==> config.mk <==
export PLATFORM = asap7
export DESIGN_NAME = multicycle_controller
export DESIGN_NICKNAME = d
export VERILOG_FILES = /design/src/rtl/multicycle_controller.sv
export SDC_FILE = /design/constraint.sdc
export NUM_CORES = 1
export LEC_CHECK = 0
export BUFFER_PORTS_ARGS = -buffer_cell BUFx2_ASAP7_75t_R
export CAP_MARGIN = 20
export CORE_ASPECT_RATIO = 1.5
export CORE_UTILIZATION = 38
export CORNER = WC
export DETAILED_ROUTE_END_ITERATION = 12
export GPL_TIMING_DRIVEN = 0
export PLACE_DENSITY = 0.7
export SLEW_MARGIN = 20
export SYNTH_ARGS = -nofsm -noshare
export SYNTH_HDL_FRONTEND = slang
export SYNTH_SLANG_ARGS = --single-unit
==> constraint.sdc <==
# times in ps, capacitances in fF
create_clock -name clk -period 480 [get_ports clk]
set_input_delay 120 -clock clk [delete_from_list [all_inputs] [get_ports clk]]
set_output_delay 120 -clock clk [all_outputs]
set_load 0.5 [all_outputs]
==> src/rtl/multicycle_controller.sv <==
// Main control FSM and ALU decoder for the multicycle RV32I datapath.
// Sequences each instruction through fetch/decode/execute/memory/writeback and drives the datapath controls.
module multicycle_controller #(
   parameter bit ERR_STICKY = 1'b1
) (
   input  logic       clk,
   input  logic       rst_n,
   input  logic [6:0] op,
   input  logic [2:0] funct3,
   input  logic       funct7b5,
   input  logic       zero,
   output logic       PCWrite,
   output logic       AdrSrc,
   output logic       MemWrite,
   output logic       IRWrite,
   output logic [1:0] ResultSrc,
   output logic [1:0] ALUSrcA,
   output logic [1:0] ALUSrcB,
   output logic       RegWrite,
   output logic [2:0] ALUControl,
   output logic [1:0] ImmSrc,
   output logic       illegal,
   output logic [3:0] stateOut
);

   typedef enum logic [3:0] {
      FETCH    = 4'd0,
      DECODE   = 4'd1,
      MEMADR   = 4'd2,
      MEMREAD  = 4'd3,
      MEMWB    = 4'd4,
      MEMWRITE = 4'd5,
      EXECR    = 4'd6,
      ALUWB    = 4'd7,
      EXECI    = 4'd8,
      JAL      = 4'd9,
      BEQ      = 4'd10,
      ERROR    = 4'd15
   } state_t;

   localparam logic [6:0] OP_LW   = 7'b0000011;
   localparam logic [6:0] OP_SW   = 7'b0100011;
   localparam logic [6:0] OP_R    = 7'b0110011;
   localparam logic [6:0] OP_I    = 7'b0010011;
   localparam logic [6:0] OP_JAL  = 7'b1101111;
   localparam logic [6:0] OP_BEQ  = 7'b1100011;

   state_t     state;
   state_t     next_state;
   logic [1:0] alu_op;
   logic       pc_update;
   logic       branch;
   logic       mem_write;
   logic       ir_write;
   logic       reg_write;
   logic       alu_f3_ok;
   logic       r_f7_bad;

   always_ff @(posedge clk) begin
      // NOTE: non-blocking assignment so every flop samples pre-edge values together.
      if (!rst_n) state <= FETCH;
      else        state <= next_state;
   end

   assign alu_f3_ok = (funct3 == 3'b000) || (funct3 == 3'b010) ||
                      (funct3 == 3'b110) || (funct3 == 3'b111);
   assign r_f7_bad  = (op == OP_R) && funct7b5 && (funct3 != 3'b000);

   always_comb begin
      // NOTE: every output gets a default first so no path leaves one unassigned (no latch).
      next_state = ERROR;
      pc_update  = 1'b0;
      branch     = 1'b0;
      AdrSrc     = 1'b0;
      mem_write  = 1'b0;
      ir_write   = 1'b0;
      reg_write  = 1'b0;
      ResultSrc  = 2'b00;
      ALUSrcA    = 2'b00;
      ALUSrcB    = 2'b00;
      alu_op     = 2'b00;
      illegal    = 1'b0;
      case (state)
         FETCH: begin
            ir_write   = 1'b1;
            ALUSrcB    = 2'b10;
            ResultSrc  = 2'b10;
            pc_update  = 1'b1;
            next_state = DECODE;
         end
         DECODE: begin
            ALUSrcA = 2'b01;
            ALUSrcB = 2'b01;
            case (op)
               OP_LW, OP_SW: next_state = MEMADR;
               OP_R:         next_state = (alu_f3_ok && !r_f7_bad) ? EXECR : ERROR;
               OP_I:         next_state = alu_f3_ok ? EXECI : ERROR;
               OP_JAL:       next_state = JAL;
               OP_BEQ:       next_state = (funct3 == 3'b000) ? BEQ : ERROR;
               default:      next_state = ERROR;
            endcase
         end
         MEMADR: begin
            ALUSrcA    = 2'b10;
            ALUSrcB    = 2'b01;
            next_state = op[5] ? MEMWRITE : MEMREAD;
         end
         MEMREAD: begin
            AdrSrc     = 1'b1;
            next_state = MEMWB;
         end
         MEMWB: begin
            ResultSrc  = 2'b01;
            reg_write  = 1'b1;
            next_state = FETCH;
         end
         MEMWRITE: begin
            AdrSrc     = 1'b1;
            mem_write  = 1'b1;
            next_state = FETCH;
         end
         EXECR: begin
            ALUSrcA    = 2'b10;
            alu_op     = 2'b10;
            next_state = ALUWB;
         end
         EXECI: begin
            ALUSrcA    = 2'b10;
            ALUSrcB    = 2'b01;
            alu_op     = 2'b10;
            next_state = ALUWB;
         end
         ALUWB: begin
            reg_write  = 1'b1;
            next_state = FETCH;
         end
         JAL: begin
            ALUSrcA    = 2'b01;
            ALUSrcB    = 2'b10;
            pc_update  = 1'b1;
            next_state = ALUWB;
         end
         BEQ: begin
            ALUSrcA    = 2'b10;
            alu_op     = 2'b01;
            branch     = 1'b1;
            next_state = FETCH;
         end
         ERROR: begin
            illegal    = 1'b1;
            next_state = ERR_STICKY ? ERROR : FETCH;
         end
         default: next_state = ERROR;
      endcase
   end

   // Enables are gated by rst_n so an aborted instruction never commits a write.
   assign PCWrite  = rst_n & (pc_update | (branch & zero));
   assign MemWrite = rst_n & mem_write;
   assign IRWrite  = rst_n & ir_write;
   assign RegWrite = rst_n & reg_write;
   assign stateOut = state;

   always_comb begin
      ALUControl = 3'b000;
      case (alu_op)
         2'b01: ALUControl = 3'b001;
         2'b10: begin
            case (funct3)
               3'b000:  ALUControl = (op[5] & funct7b5) ? 3'b001 : 3'b000;
               3'b010:  ALUControl = 3'b101;
               3'b110:  ALUControl = 3'b011;
               3'b111:  ALUControl = 3'b010;
               default: ALUControl = 3'b000;
            endcase
         end
         default: ALUControl = 3'b000;
      endcase
   end

   always_comb begin
      case (op)
         OP_SW:   ImmSrc = 2'b01;
         OP_BEQ:  ImmSrc = 2'b10;
         OP_JAL:  ImmSrc = 2'b11;
         default: ImmSrc = 2'b00;
      endcase
   end

endmodule

==> impl_metrics.csv, run 1 <==
group,metric,value,unit
route,drtIter0Drc,29,
synth,synth_warnings,1,
setup_path,r2r_setup_slack,93,ps
setup_path,start_kind,"flop",
synth,synth_area_per_cell,0.104,sq um
cells_and_area,syn2layout_area_growth,44.9,%
job,timing.max_cap.violations,0,
setup_path,end_kind,"output port",
timing,period_share,0.979,
synth,async_reset_ff_frac,0,
synth,syn_inst,94,
cells_and_area,antenna_cells,0,
setup_path,cp_data_required_time,360,ps
cells_and_area,drive_gt1_frac,0.585,
setup_path,cp_max_fo,10,
global_routing,grt-ovfl-total,0,
clock_tree,clockBufferDepth,2,
worst_hold_path,hp-class,"in -> reg",
cells_and_area,fillerInstances,160,
status,status,"finished clean",
cells_and_area,fin_nets,151,
clock_tree,cts-root-buf,"BUFx2",
timing,slew_violations,0,
clock_tree,cts_hold_buf,0,
placed_design,hpwl,188,um
synth,netlist-cell-type-count,28,
cells_and_area,fin_cells,179,
synth,synth_ff_type,"DFFHQNx1",
timing,fin_tns_setup,0,ps
route,vias,959,
clock_tree,numCtsBuffers,3,
route,wl_per_cell,1.21,um
floorplanning,initial_core_util,0.402,
floorplanning,die_w,6.15,um
global_routing,grt_pass1_wl,371,um
timing,setup_violations,0,
synth,synth.ff_latch_count,4,
synth,netlist.top_cell.by_area,"DFFHQNx1",
route,post_drt_via_cell_ratio,5.36,
route,drt-pass1-iter-count,2,
clock_tree,ctsHtreeMaxLevel,1,
timing,finClkSkew,1.87,ps
clock_tree,clk_pin_slew,14,ps
cells_and_area,multi_input_area,6.98,sq um
synth,synthesis.area,9.80,sq um
floorplanning,die-area,50.5,sq um
timing,period_minus_slack,470,ps
floorplanning,core_area,24.4,sq um
route,drt_wl_total,216,um
timing,final_hold_viol_count,0,
route,drc,0,
synth,synth_top_cell_area_share,0.119,
placed_design,gp_congestion,0.513,
placed_design,placedCellCount,172,
floorplanning,die_h,8.22,um
power_and_ir_drop,powerDensity,8980,mW/mm^2
route,drtAntennaViolNets,0,
floorplanning,io_pins,35,
setup_path,worst_ep_arrival_time,350,ps
global_routing,grtUsageTotal,0.0561,
cells_and_area,seqCellArea,1.17,sq um
cells_and_area,largest_reg_flops,4,
clock_tree,clk_latency,49,ps
power_and_ir_drop,total_power,127,uW
placed_design,numPortBuffers,34,
synth,synth.area.top_cells,"DFFHQNx1 12%, AO21x1 12%, AND2x2 8.9%",
timing,maxSlewHeadroom,0.731,
clock_tree,cts_tree,"built",
synth,ys_seq_area_frac,0.119,
timing,tightest_slew,86.2,ps
clock_tree,cts.sinks,4,
synth,synthesis.nets,108,
setup_path,path_class,"reg -> out",
floorplanning,num_rows,22,
global_routing,grt_pass1_vias,950,
power_and_ir_drop,p_leak,0.190,uW
timing,rsz0062_at_grt,"false",
power_and_ir_drop,vdd_ir_drop_max,3.21,mV
global_routing,grt_max_degree,11,
timing,max_freq,2130,MHz
[cells in the mapped netlist (2+ instances only)]
master,count
AO21x1,13
AND2x2,10
AND3x1,7
AND4x1,7
INVx1,7
NAND2x1,5
OR3x1,5
BUFx2,4
DFFHQNx1,4
OA211x2,4
INVx2,3
OA21x2,3
OR2x2,3
BUFx3,2
BUFx6f,2
OR4x1,2
XOR2x2,2
[where the power goes]
part           internal [uW]  leakage (uW)  switching [uW]
Combinational           62.6         0.175            39.2
Clock                   4.88       0.00283            2.76
Sequential              14.3        0.0114            3.60
Total                   81.7         0.190            45.6
[cells by family after synthesis]
logic type                synth area share
and+or+nand+nor                      0.387
buffers and inverters                0.168
AOI/OAI and AO/OA                    0.293
xor gates and xnor gates            0.0327
DFF                                  0.119
[cells in the final DEF (no fill, tap or decap), drive strengths merged]
| cell type | instances |
|---|---|
| OA211 | 4 |
| AO211 | 1 |
| NAND2 | 5 |
| AO22 | 1 |
| AOI211 | 1 |
| XOR2 | 2 |
| NOR3 | 1 |
| NOR2 | 1 |
| OR3 | 5 |
| AO221 | 2 |
| OR4 | 2 |
| OR2 | 3 |
| DFFHQN | 4 |
| AND4 | 7 |
| INV | 11 |
| AO21 | 13 |
| AND3 | 7 |
| AO32 | 1 |
| BUF | 51 |
| AND2 | 10 |
| OA21 | 3 |
[routing by layer]
metal / wire [um] / vias to the layer above / part of all wire / global-route usage
M7: 0 / - / 0 / 0
M6: 0 / 0 / 0 / 0
M5: 5 / 0 / 0.023 / 0.0151
M4: 28 / 12 / 0.13 / 0.0281
M3: 113 / 52 / 0.52 / 0.124
M2: 69 / 482 / 0.32 / 0.102
M1: - / 413 / - / -
[through the flow]
| stage | utilization | hold slack, ps | area, sq um | setup WS [ps] |
|---|---|---|---|---|
| floorplan | - | 131 | 9.80 | 85.4 |
| global placement | 0.556 | 173 | 13.6 | 48.4 |
| detailed placement | 0.556 | 173 | 13.6 | 44.1 |
| CTS | 0.572 | 119 | 13.9 | 1.95 |
| global route | 0.583 | 118 | 14.2 | 0.395 |
| finish | 0.583 | 119 | 14.2 | 10.0 |
[final cells by class]
| cell class | instances | share of cell area |
|---|---|---|
| Tap cell | 44 | 0.0903 |
| Clock buffer | 3 | 0.0154 |
| Inverter | 11 | 0.0421 |
| Buffer | 8 | 0.0719 |
| Multi-Input combinational cell | 69 | 0.492 |
| Sequential cell | 4 | 0.0821 |
| Timing Repair Buffer | 40 | 0.206 |
[path summary, 6_finish.rpt]
check                                 start     endpoint  depth (start not counted)
worst max-delay path            stateOut[1]   ALUSrcB[0]                          5
worst min-delay path                  rst_n  stateOut[3]                          2
worst max register to register  stateOut[3]  stateOut[2]                          7
worst min register to register  stateOut[3]  stateOut[3]                          3
[critical path, stage by stage (launching register included)]
cell	delay, ps
DFFHQNx1	105
BUFx6f	50
XOR2x2	41
OA211x2	47
BUFx2	30
BUFx2	27
[what timing repair did]
action | in CTS | in global routing
setup endpoints to repair | 5 | 3
setup buffers | 2 | 4
pin swaps | 0 | 2
resized for setup | 1 | 4
Note: power is estimated with default switching activity, not from simulation.
==> run 2, diff against run 1 <==
--- a/constraint.sdc
+++ b/constraint.sdc
@@ -4,2 +4,2 @@
 set_output_delay 120 -clock clk [all_outputs]
-set_load 0.5 [all_outputs]
+set_load 5 [all_outputs]
==> impl_metrics.csv, run 2 (synthesis results as in run 1) <==
group,metric,value,unit
cells_and_area,drive_gt1_frac,0.588,
cells_and_area,final_cell_mix,"38 x BUFx2, 13 x AO21x1, 10 x AND2x2",
cells_and_area,largest_reg_flops,4,
clock_tree,cts-root-buf,"BUFx2",
setup_path,start_kind,"flop",
cells_and_area,fin_nets,152,
cells_and_area,seqCellArea,1.17,sq um
timing,tightest_slew,84.8,ps
cells_and_area,final_util,0.597,
placed_design,placedCellCount,172,
clock_tree,clockBufferDepth,2,
clock_tree,clk_pin_slew,14,ps
timing,maxSlewHeadroom,0.735,
global_routing,grt_pass1_vias,953,
floorplanning,die-area,50.5,sq um
cells_and_area,antenna_cells,0,
cells_and_area,multi_input_area,6.98,sq um
timing,period_share,0.989,
route,drc,0,
global_routing,grtUsagem2,0.102,
timing,setup_violations,0,
global_routing,gr-usage-m3,0.130,
route,drtAntennaViolNets,0,
cells_and_area,fin_cells,180,
clock_tree,cts_tree,"built",
job,timing.max_cap.violations,0,
global_routing,grt_pass1_wl,377,um
setup_path,cp_data_required_time,360,ps
floorplanning,io_pins,35,
setup_path,worst_ep_arrival_time,355,ps
setup_path,cp-startpoint,"stateOut[0]",
global_routing,gr-usage-m4,0.0272,
power_and_ir_drop,vdd_ir_drop_max,4.66,mV
global_routing,grt_max_degree,11,
setup_path,end_kind,"output port",
cells_and_area,fillerInstances,158,
placed_design,dpl_cell_area,13.6,sq um
global_routing,grtUsageTotal,0.0574,
clock_tree,clk_latency,49,ps
timing,rsz0062_at_grt,"true",
worst_hold_path,hp-class,"in -> reg",
route,wl_per_cell,1.23,um
cells_and_area,final_common_cell,"BUFx2",
global_routing,grt-ovfl-total,0,
floorplanning,die_w,6.15,um
placed_design,numPortBuffers,34,
power_and_ir_drop,powerDensity,11300,mW/mm^2
route,drt_wl_total,222,um
timing,slew_violations,0,
power_and_ir_drop,p_leak,0.202,uW
placed_design,gp_congestion,0.513,
clock_tree,cts.sinks,4,
cells_and_area,syn2layout_area_growth,48.5,%
timing,max_freq,2110,MHz
route,drt-pass1-iter-count,3,
route,post_drt_via_cell_ratio,5.48,
floorplanning,die_h,8.22,um
timing,final_hold_viol_count,0,
clock_tree,numCtsBuffers,3,
status,status,"finished clean",
worst_hold_path,hold_path.startpoint,"rst_n",
placed_design,hpwl,188,um
setup_path,path_class,"reg -> out",
route,drtIter0Drc,19,
cells_and_area,final_area,14.6,sq um
timing,finClkSkew,1.86,ps
setup_path,reg2reg_from,"stateOut[3]",
floorplanning,core_area,24.4,sq um
clock_tree,ctsHtreeMaxLevel,1,
route,vias,986,
setup_path,cp_max_fo,3,
global_routing,top_usage_layer,"M3",
floorplanning,initial_core_util,0.402,
floorplanning,num_rows,22,
timing,period_minus_slack,474,ps
[run 2: cell types whose count changed in the layout (fill, tap and decap cells not counted)]
cell / previous run / this run
BUFx2: 44 / 38
BUFx3: 2 / 6
BUFx6f: 4 / 7
[run 2: final timing paths]
kind	endpoint	slack [ps]	cells after the start
max	PCWrite	6	8
min	stateOut[3]	119	2
max reg2reg	stateOut[2]	98	7
min reg2reg	stateOut[3]	168	3
[run 2: critical path: stages (launching register included)]
cell and delay, ps:
DFFHQNx1 77, BUFx6f 37, INVx6 11, AND3x1 37, BUFx6f 27, AO21x1 31
AO21x1 26, AND2x2 30, BUFx6f 28
[run 2: what timing repair did]
item | 4_1_cts | 5_1_grt
gates resized for setup | 9 | 7
hold buffers | 0 | 0
pin swaps | 0 | 3
hold endpoints to repair | 0 | 0
setup endpoints to repair | 6 | 5
setup buffers | 5 | 2
[run 2: final cells by class]
type | count | area share
Buffer | 8 | 0.0752
Timing Repair Buffer | 41 | 0.220
Tap cell | 44 | 0.0882
Multi-Input combinational cell | 69 | 0.480
Sequential cell | 4 | 0.0802
Inverter | 11 | 0.0411
Clock buffer | 3 | 0.0150
[run 2: layer usage]
metal,wire length (um),vias to the layer above
M7,0,-
M6,0,0
M5,5,0
M4,28,12
M3,119,56
M2,68,503
M1,-,415
[run 2: metrics by stage]
stage | worst slack [ps] | hold WS, ps | total power, uW | setup TNS (ps)
after detailed placement | 28.2 | 173 | 145 | 0
after CTS | 2.95 | 119 | 162 | 0
after floorplan | 6.64 | 131 | 120 | 0
after global routing | -4.36 | 118 | 170 | -8.44
after global placement | 32.5 | 173 | 144 | 0
final | 5.50 | 119 | 164 | 0
[run 2: where the power goes]
group          internal, uW  switching, uW
Sequential             14.3           3.55
Combinational          70.0           68.1
Clock                  4.88           2.76
Total                  89.1           74.4
